File: src/rtl/ttl_nand_arbiter.sv
// Round-robin arbiter that time-shares one registered NAND slot among BLOCKS
// requesters; rising Req edges post sticky pending flags served one per cycle.

module ttl_nand_lane #(
  parameter int WIDTH_IN = 2
) (
  input  logic                req,
  input  logic                req_prev,
  input  logic                pending,
  input  logic                served,
  input  logic [WIDTH_IN-1:0] opnd,
  output logic                pending_nxt,
  output logic                nand_y
);
  logic rise;

  always_comb begin
    rise        = req & ~req_prev;
    // a rise on the lane being served re-posts it
    pending_nxt = (pending & ~served) | rise;
    nand_y      = ~&opnd;
  end
endmodule

module ttl_nand_arbiter #(
  parameter int BLOCKS     = 4,
  parameter int WIDTH_IN   = 2,
  parameter int DELAY_RISE = 0,
  parameter int DELAY_FALL = 0
) (
  input  logic                         Clk,
  input  logic                         Clear_bar,
  input  logic                         Enable_bar,
  input  logic [BLOCKS-1:0]            Req,
  input  logic [BLOCKS*WIDTH_IN-1:0]   A_2D,
  output logic [BLOCKS-1:0]            Grant,
  output logic                         Valid,
  output logic                         Y,
  output logic [BLOCKS-1:0]            Pending
);
  localparam int PW = $clog2(BLOCKS);

  typedef enum logic {ST_IDLE, ST_SERVE} state_e;

  // Output delays are a library timing annotation; the RTL is cycle-exact.
  if (BLOCKS < 2 || BLOCKS > 16) begin : g_chk_blocks
    $error("BLOCKS out of range");
  end
  if (DELAY_RISE < 0 || DELAY_FALL < 0) begin : g_chk_delay
    $error("negative output delay");
  end

  state_e            state_q, state_d;
  logic [BLOCKS-1:0] req_prev_q, pending_q, pending_d, grant_q, grant_d;
  logic [PW-1:0]     ptr_q, ptr_d, win_idx;
  logic              y_q, y_d, win_found, serve;
  logic [BLOCKS-1:0] pending_nxt, nand_y;

  for (genvar i = 0; i < BLOCKS; i++) begin : g_lane
    ttl_nand_lane #(.WIDTH_IN(WIDTH_IN)) u_lane (
      .req         (Req[i]),
      .req_prev    (req_prev_q[i]),
      .pending     (pending_q[i]),
      .served      (grant_d[i]),
      .opnd        (A_2D[i*WIDTH_IN +: WIDTH_IN]),
      .pending_nxt (pending_nxt[i]),
      .nand_y      (nand_y[i])
    );
  end

  // Search starts just past the last-served requester and wraps.
  always_comb begin
    int      idx;
    logic [PW-1:0] idx_w;
    win_found = 1'b0;
    win_idx   = ptr_q;
    idx       = 0;
    idx_w     = '0;
    for (int off = 1; off <= BLOCKS; off++) begin
      idx   = (int'(ptr_q) + off) % BLOCKS;
      idx_w = PW'(idx);
      if (!win_found && pending_q[idx_w]) begin
        win_found = 1'b1;
        win_idx   = idx_w;
      end
    end
  end

  always_comb begin
    serve   = win_found & ~Enable_bar;
    grant_d = '0;
    if (serve) grant_d[win_idx] = 1'b1;
    pending_d = pending_nxt;
    y_d       = serve ? nand_y[win_idx] : 1'b1;
    ptr_d     = serve ? win_idx : ptr_q;
    state_d   = serve ? ST_SERVE : ST_IDLE;
  end

  always_ff @(posedge Clk or negedge Clear_bar) begin
    if (!Clear_bar) begin
      state_q    <= ST_IDLE;
      req_prev_q <= '0;
      pending_q  <= '0;
      grant_q    <= '0;
      y_q        <= 1'b1;
      ptr_q      <= PW'(BLOCKS - 1);
    end else begin
      state_q    <= state_d;
      req_prev_q <= Req;
      pending_q  <= pending_d;
      grant_q    <= grant_d;
      y_q        <= y_d;
      ptr_q      <= ptr_d;
    end
  end

  assign Grant   = grant_q;
  assign Valid   = (state_q == ST_SERVE);
  assign Y       = y_q;
  assign Pending = pending_q;
endmodule

File: config.mk
export PLATFORM = ihp-sg13g2
export DESIGN_NAME = ttl_nand_arbiter
export DESIGN_NICKNAME = d
export VERILOG_FILES = /design/src/rtl/ttl_nand_arbiter.sv
export SDC_FILE = /design/constraint.sdc
export NUM_CORES = 1
export LEC_CHECK = 0
export ABC_AREA = 1
export BUFFER_PORTS_ARGS = -buffer_cell sg13g2_buf_4
export CAP_MARGIN = 15
export CORE_MARGIN = 35
export CORE_UTILIZATION = 40
export CTS_CLUSTER_SIZE = 7
export DETAILED_ROUTE_END_ITERATION = 12
export PLACE_DENSITY_LB_ADDON = 0.2
export SYNTH_ARGS = -nofsm -noshare
export SYNTH_HDL_FRONTEND = slang
export SYNTH_SLANG_ARGS = --single-unit
File: constraint.sdc
create_clock -name Clk -period 1.1 [get_ports Clk]
set_input_delay 0.055 -clock Clk [delete_from_list [all_inputs] [get_ports Clk]]
set_output_delay 0.055 -clock Clk [all_outputs]
set_load 0.005 [all_outputs]
Word level (Yosys, flattened, before mapping)
Cells that the tools add are included.
{"block": "word_totals", "reg_bits": 16, "input_bits": 15, "output_inout_bits": 10, "word_cells": 76}
{"block": "classes", "add_sub_neg": 4, "n_lt_le_gt_ge": 6, "muxes": 23, "bitwise_logic": 22, "n_reduce_logical": 15}
{"op": "2-bit by 3-bit less-than comparator with 1-bit output, second input constant", "n": 5}
{"op": "1-bit two-way mux", "n": 12}
{"op": "1-bit binary-select mux with 2-bit select", "n": 5}
{"op": "1-bit bitwise AND", "n": 9}
{"op": "1-bit NOT", "n": 9}
{"op": "2-bit two-way mux", "n": 4}
{"op": "2-bit AND reduction", "n": 4}
{"op": "1-bit zero test", "n": 7}
{"op": "2-bit by 1-bit adder with 2-bit output, second input constant", "n": 2}
{"op": "2-bit adder, second input constant", "n": 2}
{"op": "1-bit logical AND", "n": 4}
{"op": "4-bit two-way mux", "n": 1}
{"op": "1-bit OR", "n": 4}
{"op": "1-bit demux with 2-bit select", "n": 1}
{"op": "2-bit by 1-bit >= comparator with 1-bit output, second input constant", "n": 1}

Depth between registers and ports, before layout
Gate-level depths: netlist of run 1.
{"block": "logic_depth", "ltp_word": 21, "depth_mapped": 14, "ltp_nobuf": 13}

Hierarchy
Synthesis of run 1 repeated with hierarchy kept, for this count alone.
{"block": "hier_totals", "cells_unflattened": 111, "hier_area_um2": 1634.8}
{"mod": "ttl_nand_arbiter", "n_inst": 1, "cells_each": 87, "area_each_um2": 1417.0, "seq_area_each_um2": 783.8}
{"mod": "ttl_nand_lane", "n_inst": 4, "cells_each": 6, "area_each_um2": 54.4, "seq_area_each_um2": 0.0}

Least setup slack after synthesis of run 1
Ideal clock, no wire load.
{"block": "synth_path", "path_kind": "register -> register", "startpoint": "register ptr_q[0]", "endpoint": "register pending_q[1], in the netlist Pending[1]", "setup_ns": 0.122, "arrival_ns": 0.992, "t_required_ns": 0.978, "slack_ns": -0.014, "stages_incl_launch_ff": 12, "path_buffers": 1, "synth_period_minus_slack_ns": 1.114, "path_cell_list": "dfrbpq_1 buf_16 xor2_1 nand2_2 nand2_2 nor2_2 nand2_2 nor2b_1 nor2_2 nand2_2 o21ai_1 nand2_1"}
{"block": "synth_between", "elab_chain_len": 21, "elab_cells_between_ends": 36, "cone_classes": "4 x add/sub; 2 x order compare; 19 x mux; 4 x bitwise; 7 x reduce/logical"}
{"item": "start, declared", "line": "55", "text": "logic [PW-1:0] ptr_q, ptr_d, win_idx;"}
{"item": "start signal, assigned", "line": "106", "text": "ptr_q <= PW'(BLOCKS - 1);"}
{"item": "start signal, assigned", "line": "113", "text": "ptr_q <= ptr_d;"}
{"item": "2-bit by 1-bit adder with 2-bit output", "line": "80", "text": "idx = (int'(ptr_q) + off) % BLOCKS;"}
{"item": "1-bit binary-select mux with 2-bit select", "line": "82", "text": "if (!win_found && pending_q[idx_w]) begin"}
{"item": "1-bit two-way mux (implied by the code)", "line": "82"}
{"item": "1-bit two-way mux", "line": "82"}
{"item": "1-bit zero test", "line": "82"}
{"item": "1-bit logical AND", "line": "82"}
{"item": "1-bit two-way mux", "line": "82"}
{"item": "1-bit zero test", "line": "82"}
{"item": "[... 6 more ...]"}
{"item": "1-bit logical AND (implied by the code)", "line": "92", "text": "if (serve) grant_d[win_idx] = 1'b1;"}
{"item": "1-bit two-way mux (implied by the code)", "line": "92"}
{"item": "1-bit demux with 2-bit select", "line": "92"}
{"item": "4-bit two-way mux *", "line": "92"}
{"item": "1-bit NOT *", "line": "20", "text": "pending_nxt = (pending & ~served) | rise;"}
{"item": "1-bit bitwise AND *", "line": "20"}
{"item": "1-bit OR *", "line": "20"}
{"item": "named net g_lane[1].u_lane.pending_nxt", "line": "12", "text": "output logic pending_nxt,"}
{"item": "end signal, assigned", "line": "110", "text": "pending_q <= pending_d;"}
{"item": "end, declared", "line": "54", "text": "logic [BLOCKS-1:0] req_prev_q, pending_q, pending_d, grant_q, grant_d;"}
The timed path passes the listed nets; every way through them passes the cells marked *. The select of a mux whose other input is x is not followed.
A chain may end at the register's enable or synchronous reset.

Worst setup path in the final report of run 1
{"block": "layout_path", "startpoint": "register ptr_q[0]", "endpoint": "register ptr_q[1]"}
{"block": "layout_between", "elab_chain_len": 14, "elab_cells_between_ends": 27, "cone_classes": "4 x add/sub; 16 x mux; 1 x bitwise; 6 x reduce/logical"}
{"item": "2-bit by 1-bit adder with 2-bit output", "line": "80"}
{"item": "1-bit binary-select mux with 2-bit select", "line": "82"}
{"item": "1-bit two-way mux (implied by the code)", "line": "82"}
{"item": "1-bit two-way mux", "line": "82"}
{"item": "1-bit zero test", "line": "82"}
{"item": "1-bit logical AND", "line": "82"}
{"item": "1-bit two-way mux", "line": "82"}
{"item": "1-bit zero test", "line": "82"}
{"item": "1-bit logical AND", "line": "82"}
{"item": "1-bit two-way mux", "line": "82"}
{"item": "1-bit zero test", "line": "82"}
{"item": "1-bit logical AND", "line": "82"}
{"item": "1-bit two-way mux *", "line": "82"}
{"item": "1-bit bitwise AND *", "line": "90", "text": "serve = win_found & ~Enable_bar;"}
{"item": "named net serve", "line": "56", "text": "logic y_q, y_d, win_found, serve;"}
Marked as above.

==> results of run 1 <==
per-layer routing:
layer	GRT usage, %	wire (µm)
Metal2	7.296	2358
Metal3	4.372	1401
Metal4	0	13
Metal5	0	0
state kept, by name, indices dropped and copies added (netlist names):
name        flops
req_prev_q      4
Valid           1
Grant           4
ptr_q           2
Pending         4
Y               1
per-stage QoR:
step | TNS (ps) | cell area, µm² | instances | worst slack, ps
after floorplan | 0 | 1637 | 109 | 1.316
after global placement | -533.6 | 2154 | 158 | -92.70
after detailed placement | -883.2 | 2154 | 158 | -137.5
after CTS | -1107 | 2330 | 174 | -124.8
after global routing | -2575 | 2377 | 178 | -251.9
final | -1552 | 2377 | 178 | -176.0
Yosys cell counts:
| library cell | count |
|---|---|
| nor2b_1 | 1 |
| nand2_1 | 20 |
| nand2_2 | 16 |
| nor2_2 | 7 |
| xnor2_1 | 1 |
| inv_2 | 1 |
| o21ai_1 | 10 |
| nand2b_1 | 5 |
| nand3_1 | 4 |
| inv_1 | 10 |
| dfrbpq_1 | 16 |
| nor2_1 | 7 |
| a21oi_2 | 2 |
| buf_1 | 4 |
| a21oi_1 | 1 |
| buf_16 | 1 |
| inv_4 | 1 |
| xor2_1 | 1 |
| nor3_1 | 1 |
kinds of logic (layout without fill, tap and decap cells):
logic type	Yosys count	in the layout	synth area share [%]
compound gates	13	13	7.880
xor+xnor	2	2	1.776
buf+inv	17	86	8.990
flops	16	16	47.95
simple gates	61	61	33.41
worst register-to-register path, stage by stage (launching register included):
cell      delay (ps)
dfrbpq_2         250
buf_8            100
nor2_2            40
buf_1             70
nor3_1           120
nor2_1            70
a21oi_2          100
a21oi_2          120
buf_2            110
buf_2             80
o21ai_1           80
final cells by class:
cell class                      count  area (µm²)
Clock buffer                        8       67.13
Fill cell                         203        1484
Inverter                           12       76.20
Multi-Input combinational cell     76       711.2
Sequential cell                    16       787.5
Timing Repair Buffer               66       734.8
path summary, 6_finish.rpt:
| path | start | to | slack, ps | cells past startpoint |
|---|---|---|---|---|
| setup / recovery | ptr_q[0] | ptr_q[1] | -180 | 10 |
| setup reg to reg | ptr_q[0] | ptr_q[1] | -180 | 10 |
| max in group asynchronous | Clear_bar | Grant[2] | 790 | 2 |
| hold reg to reg | req_prev_q[2] | Pending[2] | 300 | 2 |
| hold / removal | Clear_bar | Grant[3] | 80 | 1 |
| min in group Clk | Enable_bar | Grant[3] | 100 | 4 |
timing repair:
item                                    in CTS  in global routing
pin swaps                                    8                  8
hold buffers                                 4                  0
endpoints found under the setup margin      11                 12
setup buffers                                4                  4
endpoints found under the hold margin        4                  0
resized for setup                            1                  7
==> summary.txt, run 1 <==
Worst setup path
  • CP required: 1160 ps
  • Critical path peak fanout: 6
  • Critical path endpoint category: register
  • CP cell instances: buf_8, nor2_2, buf_1, nor3_1, nor2_1, a21oi_2, a21oi_2, buf_2, buf_2, o21ai_1
  • CP Launch Type: register
  • CP arrival: 1340 ps
  • Kind of cell adding the most delay to the critical path: buffers and inverters
  • WP buf/inv: 4
  • Kind of critical path: reg2reg
  • Worst path slowest cell: dfrbpq_2
  • Slowest stage delay, CP: 250 ps

Timing
  • Final setup fails: 12
  • Worst Tran Pin Value: 178.4 ps
  • Fin crit period: 1276 ps
  • Unrepaired setup endpoints after global routing: true
  • Achievable Freq: 0.7837 GHz
  • Final worst path period share: 116.0%
  • Max Transition Viols Final: 0
  • Worst slew margin: 92.88%
  • Setup Skew: 3.887 ps
  • Max-fanout violation count: 0
  • Worst hold slack: 75.25 ps
  • Final Hold Vio Count: 0
  • Final setup margin: -176.0 ps

Drt
  • Drt drc: 0
  • Initial DRC count: 23
  • Initial DRT Pass Iterations: 4
  • Routed Antenna Nets: 0
  • Via/cell ratio: 4.938
  • Vias: 879
  • Wirelength per Cell: 21.20 µm
  • Routed wire length: 3.774 mm

Run status
  • Outcome: finished with violations
  • Failing checks: negative setup slack

Clock tree
  • Clk buf depth: 2
  • Clock latency at the later pin of the worst-skew pair: 180 ps
  • Clock sink total: 16
  • CTS buffer count: 5
  • CTS tree: built
  • Root Driver: buf_2
  • CTS H-tree lvls: 2
  • Clock-pin slew on the worst setup and hold paths: 50 ps

Die
  • DIE AREA: 17,940 µm²
  • IO Pins: 25
  • Die Span Y: 133.9 µm
  • Die width: 133.9 µm
  • Initial Util: 42.34%
  • Well tap count: 0
  • Core area: 3861 µm²
  • Row Count: 16

Finish
  • Most frequent cells in the layout: buf_1 (35), buf_4 (25), nand2_1 (19)
  • Final core utilization: 61.56%
  • Diode count: 0
  • Commonest non-fill, non-tap cell in the layout: buf_1
  • Fraction of layout cells with a size suffix above 1: 37.08%
  • Nets: 192
  • P&R area growth vs syn: 45.39%

Placement
  • RePlAce Congestion: 0.4796
  • PortBufs: 24
  • Dpl hpwl: 2.975 mm

Logic synthesis
  • Yosys top cell area share: 47.95%
  • Cell variety after synth: 19
  • Largest cells by area after synthesis: dfrbpq_1 (48%), nand2_2 (11%), nand2_1 (8.9%)
  • Mapped Area: 1635 µm²
  • Synth Register Bits: 16
  • Area leader, netlist: dfrbpq_1
  • Syn. warnings: 1
  • Sequential area share after synthesis: 47.95%
  • Synthesized net count: 124
  • Cells after synthesis: 109
  • Avg Inst Size Synth: 15.00 µm²

Worst hold path
  • Hold WC Path Type: in2async

Global route
  • Antenna violations before repair: 0
  • Total gr overflow: 0
  • Vias in the first global route: 910
  • Pin count of the biggest net entering global routing: 8
  • Global-route wire length before repair: 5.572 mm
  • GRT Util Overall: 2.839%

Job
  • Max cap viols: 0
Power of run 1 is left out: the tool's default activity adds up to more than one toggle a clock period on the data nets, which glitch-free logic cannot reach.
==> inputs of run 2 (changes only) <==
--- a/config.mk
+++ b/config.mk
@@ -10,6 +10,7 @@
 export CAP_MARGIN = 15
 export CORE_MARGIN = 35
 export CORE_UTILIZATION = 40
+export CTS_BUF_LIST = sg13g2_buf_2
 export CTS_CLUSTER_SIZE = 7
 export DETAILED_ROUTE_END_ITERATION = 12
 export PLACE_DENSITY_LB_ADDON = 0.2
==> run 2 against run 1 <==
The flow still finishes with violations (negative setup slack). Clock-buffer cell count unchanged. Worst setup slack better by 1.2 ps. Global-route usage about the same. Design area up 0.23%. Register-to-register slack about the same. Non-clock buffer count unchanged. Critical path depth unchanged. Via count up 0.23%. Worst hold slack about the same.
==> summary.txt, run 2 (synthesis gave the netlist of run 1 again) <==
Finish
  • Nets: 192
  • Commonest non-fill, non-tap cell in the layout: buf_1
  • Most frequent cells in the layout: buf_1 (32), buf_4 (25), nand2_1 (19)
  • Diode count: 0
  • Fraction of layout cells with a size suffix above 1: 38.76%
  • Sequential cell area: 787.5 µm²
  • Multi-input logic area: 711.2 µm²
  • P&R area growth vs syn: 45.73%
  • Fillers: 204

Timing
  • Max Transition Viols Final: 0
  • Final Hold Vio Count: 0
  • Max-fanout violation count: 0
  • Final setup margin: -174.8 ps
  • Worst slew margin: 92.84%
  • Final setup fails: 12
  • Final worst path period share: 115.9%
  • Achievable Freq: 0.7844 GHz
  • Fin crit period: 1275 ps
  • Setup Skew: 4.848 ps
  • Worst Tran Pin Value: 179.6 ps
  • Unrepaired setup endpoints after global routing: true

Drt
  • Routed Antenna Nets: 0
  • Drt drc: 0
  • Routed wire length: 3.769 mm
  • Vias: 881
  • Initial DRT Pass Iterations: 4
  • Via/cell ratio: 4.949
  • Wirelength per Cell: 21.17 µm
  • Initial DRC count: 48

Die
  • Core area: 3861 µm²
  • Die width: 133.9 µm
  • Die Span Y: 133.9 µm
  • Initial Util: 42.34%
  • Row Count: 16
  • Well tap count: 0
  • IO Pins: 25
  • DIE AREA: 17,940 µm²

Worst setup path
  • CP required: 1150 ps
  • CP Launch Type: register
  • CP arrival: 1330 ps
  • Critical path endpoint category: register
  • Kind of critical path: reg2reg
  • Path depth of the worst reg2reg path: 10
  • Critical path peak fanout: 6

Clock tree
  • Clock sink total: 16
  • CTS buffer count: 5
  • Clock-pin slew on the worst setup and hold paths: 60 ps
  • Clock latency at the later pin of the worst-skew pair: 180 ps
  • Root Driver: buf_2
  • Clk buf depth: 2
  • CTS H-tree lvls: 2
  • CTS tree: built

Run status
  • Failing checks: negative setup slack
  • Outcome: finished with violations

Global route
  • GRT Util Overall: 2.844%
  • Antenna violations before repair: 0
  • Pin count of the biggest net entering global routing: 8
  • Total gr overflow: 0
  • Global-route wire length before repair: 5.601 mm
  • Vias in the first global route: 910

Job
  • Max cap viols: 0

Placement
  • Pre-CTS setup slack: -137.5 ps
  • RePlAce Congestion: 0.4796
  • PortBufs: 24
  • Dpl hpwl: 2.975 mm

Worst hold path
  • Hold WC Path Type: in2async
==> run 2: routing by layer <==
layer	up-vias	global-route usage (%)	wire length [µm]
Metal4	0	0	13
Metal5	-	0	0
Metal2	391	7.296	2360
Metal3	7	4.392	1395
Metal1	483	-	-
==> run 2: cell type report <==
| type | count | area share (%) |
|---|---|---|
| clock buffer | 8 | 3.046 |
| sequential | 16 | 33.05 |
| timing repair buffer | 66 | 30.85 |
| inverter | 12 | 3.199 |
| multi-input combinational | 76 | 29.86 |
==> run 2: through the flow <==
stage | setup TNS, ps | hold WS (ps) | util [%] | cell area, µm² | std cells
finish | -1566 | 75.55 | 61.70 | 2382 | 178
global route | -2580 | 57.41 | 61.70 | 2382 | 178
detailed placement | -883.2 | 151.1 | 55.78 | 2154 | 158
global placement | -533.6 | 151.0 | 55.78 | 2154 | 158
CTS | -1117 | 73.25 | 60.48 | 2335 | 174
floorplan | 0 | 87.23 | - | 1637 | 109
==> run 2: final timing paths <==
path                          startpoint          to  slack, ps
setup reg to reg                ptr_q[0]    ptr_q[0]       -170
max in group asynchronous      Clear_bar    Grant[0]        780
setup / recovery                ptr_q[0]    ptr_q[0]       -170
hold / removal                 Clear_bar    ptr_q[1]         80
min in group Clk              Enable_bar    Grant[3]        100
hold reg to reg            req_prev_q[2]  Pending[2]        310
==> run 2: worst max-delay path: stages (launching register included) <==
cell      delay [ps]
dfrbpq_2         250
buf_8            100
nor2_2            40
buf_1             70
nor3_1           110
nor2_1            70
a21oi_2          100
a21oi_2          120
buf_2            110
buf_2             80
o21ai_1           80
==> run 2: repair_timing <==
item | CTS | global route
endpoints found under the hold margin | 4 | 0
setup buffers | 4 | 4
gates resized for setup | 1 | 7
pin swaps | 8 | 8
hold buffers | 4 | 0
endpoints found under the setup margin | 11 | 12
Power of run 2 is left out for the same reason.
==> inputs of run 3 (changes only) <==
--- a/config.mk
+++ b/config.mk
@@ -8,7 +8,6 @@
 export ABC_AREA = 1
 export BUFFER_PORTS_ARGS = -buffer_cell sg13g2_buf_4
 export CAP_MARGIN = 15
-export CORE_MARGIN = 35
 export CORE_UTILIZATION = 40
 export CTS_BUF_LIST = sg13g2_buf_2
 export CTS_CLUSTER_SIZE = 7
@@ -16,4 +15,5 @@
 export PLACE_DENSITY_LB_ADDON = 0.2
 export SYNTH_ARGS = -nofsm -noshare
 export SYNTH_HDL_FRONTEND = slang
+export SYNTH_HIERARCHICAL = 1
 export SYNTH_SLANG_ARGS = --single-unit
==> run 3 against run 2 <==
The flow still finishes with violations (negative setup slack). Routed wire length shrank 14%. Critical endpoint is now Pending[0]. Synthesized cell count grew 1.8%. Register-to-register slack about the same. Clock skew increased by 7.7 ps. Design area is 4.7% higher. Flip-flop and latch count is the same. Worst hold slack worse by 15 ps.
==> summary.txt, run 3 <==
Run status
  • Outcome: finished with violations
  • Failing checks: negative setup slack

Global route
  • Total gr overflow: 0
  • Global-route wire length before repair: 5.364 mm
  • Pin count of the biggest net entering global routing: 8
  • GRT Util Overall: 5.304%
  • Antenna violations before repair: 0
  • Vias in the first global route: 890

Placement
  • RePlAce Congestion: 0.4789
  • DP Area: 2223 µm²
  • Dpl hpwl: 2.474 mm
  • PortBufs: 24

Die
  • Die width: 98.93 µm
  • Die Span Y: 98.93 µm
  • IO Pins: 25
  • Row Count: 16
  • Well tap count: 0
  • Initial Util: 42.66%
  • DIE AREA: 9787 µm²
  • Core area: 3832 µm²

Logic synthesis
  • Top-count cell post-synth: nand2_1
  • Sequential area share after synthesis: 47.95%
  • Area leader, netlist: dfrbpq_1
  • Mapped Area: 1635 µm²
  • Syn. warnings: 7
  • Synth Register Bits: 16
  • Cell variety after synth: 17
  • Synthesized net count: 126
  • Largest cells by area after synthesis: dfrbpq_1 (48%), nand2_2 (13%), nand2_1 (12%)
  • Cells after synthesis: 111
  • Main synth FF type: dfrbpq_1
  • Commonest cells post-synth: nand2_1 (27), nand2_2 (19), dfrbpq_1 (16), inv_1 (11), inv_2 (9)
  • Avg Inst Size Synth: 14.73 µm²
  • Yosys top cell area share: 47.95%

Worst setup path
  • CP Launch Type: register
  • R2r startpoint: ptr_q[0]
  • Kind of critical path: reg2reg
  • Path depth of the worst reg2reg path: 12
  • CP arrival: 1350 ps
  • Critical path endpoint category: register
  • Critical path peak fanout: 7
  • CP required: 1180 ps
  • Worst reg-to-reg setup slack: -160 ps
  • Worst reg2reg endpoint: Pending[0]

Drt
  • Via/cell ratio: 4.516
  • Routed wire length: 3.233 mm
  • Initial DRC count: 55
  • Initial DRT Pass Iterations: 4
  • Wirelength per Cell: 17.20 µm
  • Vias: 849
  • Routed Antenna Nets: 0
  • Drt drc: 0

Job
  • Max cap viols: 0

Clock tree
  • CTS H-tree lvls: 2
  • Clock-pin slew on the worst setup and hold paths: 60 ps
  • Clock sink total: 16
  • CTS tree: built
  • Clock latency at the later pin of the worst-skew pair: 190 ps
  • Clk buf depth: 2
  • CTS buffer count: 5
  • Root Driver: buf_2

Worst hold path
  • Hold WC Path Type: in2async

Timing
  • Unrepaired setup endpoints after global routing: true
  • Achievable Freq: 0.7909 GHz
  • Final setup fails: 12
  • Worst Tran Pin Value: 181.3 ps
  • Final Hold Vio Count: 0
  • Max Transition Viols Final: 0
  • Final worst path period share: 114.9%
  • Worst slew margin: 92.77%
  • Max-fanout violation count: 0
  • Fin crit period: 1264 ps
  • Final setup margin: -164.4 ps
  • Setup Skew: 12.60 ps

Finish
  • Final core utilization: 65.10%
  • Fillers: 209
  • Most frequent cells in the layout: buf_1 (39), nand2_2 (32), buf_4 (24)
  • Nets: 202
  • P&R area growth vs syn: 52.61%
  • Fraction of layout cells with a size suffix above 1: 47.34%
  • Multi-input logic area: 734.8 µm²
  • Diode count: 0
  • Final instance area: 2495 µm²
  • Commonest non-fill, non-tap cell in the layout: buf_1
  • Sequential cell area: 787.5 µm²
run 3: cell types whose count changed after synthesis, moves of 3 or more:
cell	before	now
nand2_1	20	27
buf_1	4	0
nor2_2	7	0
inv_2	1	9
o21ai_1	10	4
nor2b_1	1	4
nand2_2	16	19
nand2b_1	5	1
run 3: worst max-delay path by stage:
stage                     depth (start not counted)  startpoint         end  slack, ps
after floorplan                                  13    ptr_q[0]  Pending[3]        -80
after global placement                           12    ptr_q[0]           Y       -160
after detailed placement                         14    ptr_q[0]  Pending[3]       -170
after CTS                                        12    ptr_q[0]           Y       -140
after global routing                             11    ptr_q[0]           Y       -280
final                                            12    ptr_q[0]  Pending[0]       -160
run 3: cell families (layout without fill, tap and decap cells):
family | count (synthesis) | count (layout) | synth area share [%]
flops | 16 | 16 | 47.95
buf+inv | 22 | 99 | 11.54
xor+xnor | 3 | 3 | 2.664
simple gates | 65 | 65 | 34.74
compound gates | 5 | 5 | 3.108
run 3: area by class of cell:
cell class | count | share of cell area [%]
sequential | 16 | 31.56
timing repair buffer | 70 | 30.18
clock buffer | 8 | 2.909
multi-input combinational | 73 | 29.45
inverter | 21 | 5.891
run 3: timing repair:
action                     CTS  global route
hold buffers                 4             0
gates resized for setup     12             3
setup buffers                8             3
hold endpoints to repair     4             0
pin swaps                   12             2
setup endpoints to repair   11            12
run 3: per-layer routing:
metal,track usage (%),routed length (µm),vias to the layer above
Metal1,-,-,490
Metal2,15.09,2032,341
Metal3,7.167,1121,18
Metal4,0,79,0
Metal5,0,0,-
run 3: through the flow:
step / cells / worst slack (ps) / setup TNS (ps) / hold slack [ps]
after floorplan: 111 / -78.26 / -270.0 / 87.23
after global placement: 165 / -159.0 / -950.1 / 152.5
after detailed placement: 165 / -167.3 / -1221 / 153.3
after CTS: 185 / -136.0 / -1106 / 58.25
after global routing: 188 / -280.6 / -2658 / 39.47
final: 188 / -164.4 / -1418 / 60.72
run 3: critical path: stages, from the launching register on:
cell and delay, ps:
dfrbpq_2 210, buf_8 90, o21ai_1 130, nand2_1 110, inv_1 50, o21ai_1 90, xnor2_1 160, inv_1 90
buf_1 90, nor2_2 60, inv_2 30, nand2_2 30, nand2_2 30
Power of run 3 is left out for the same reason.
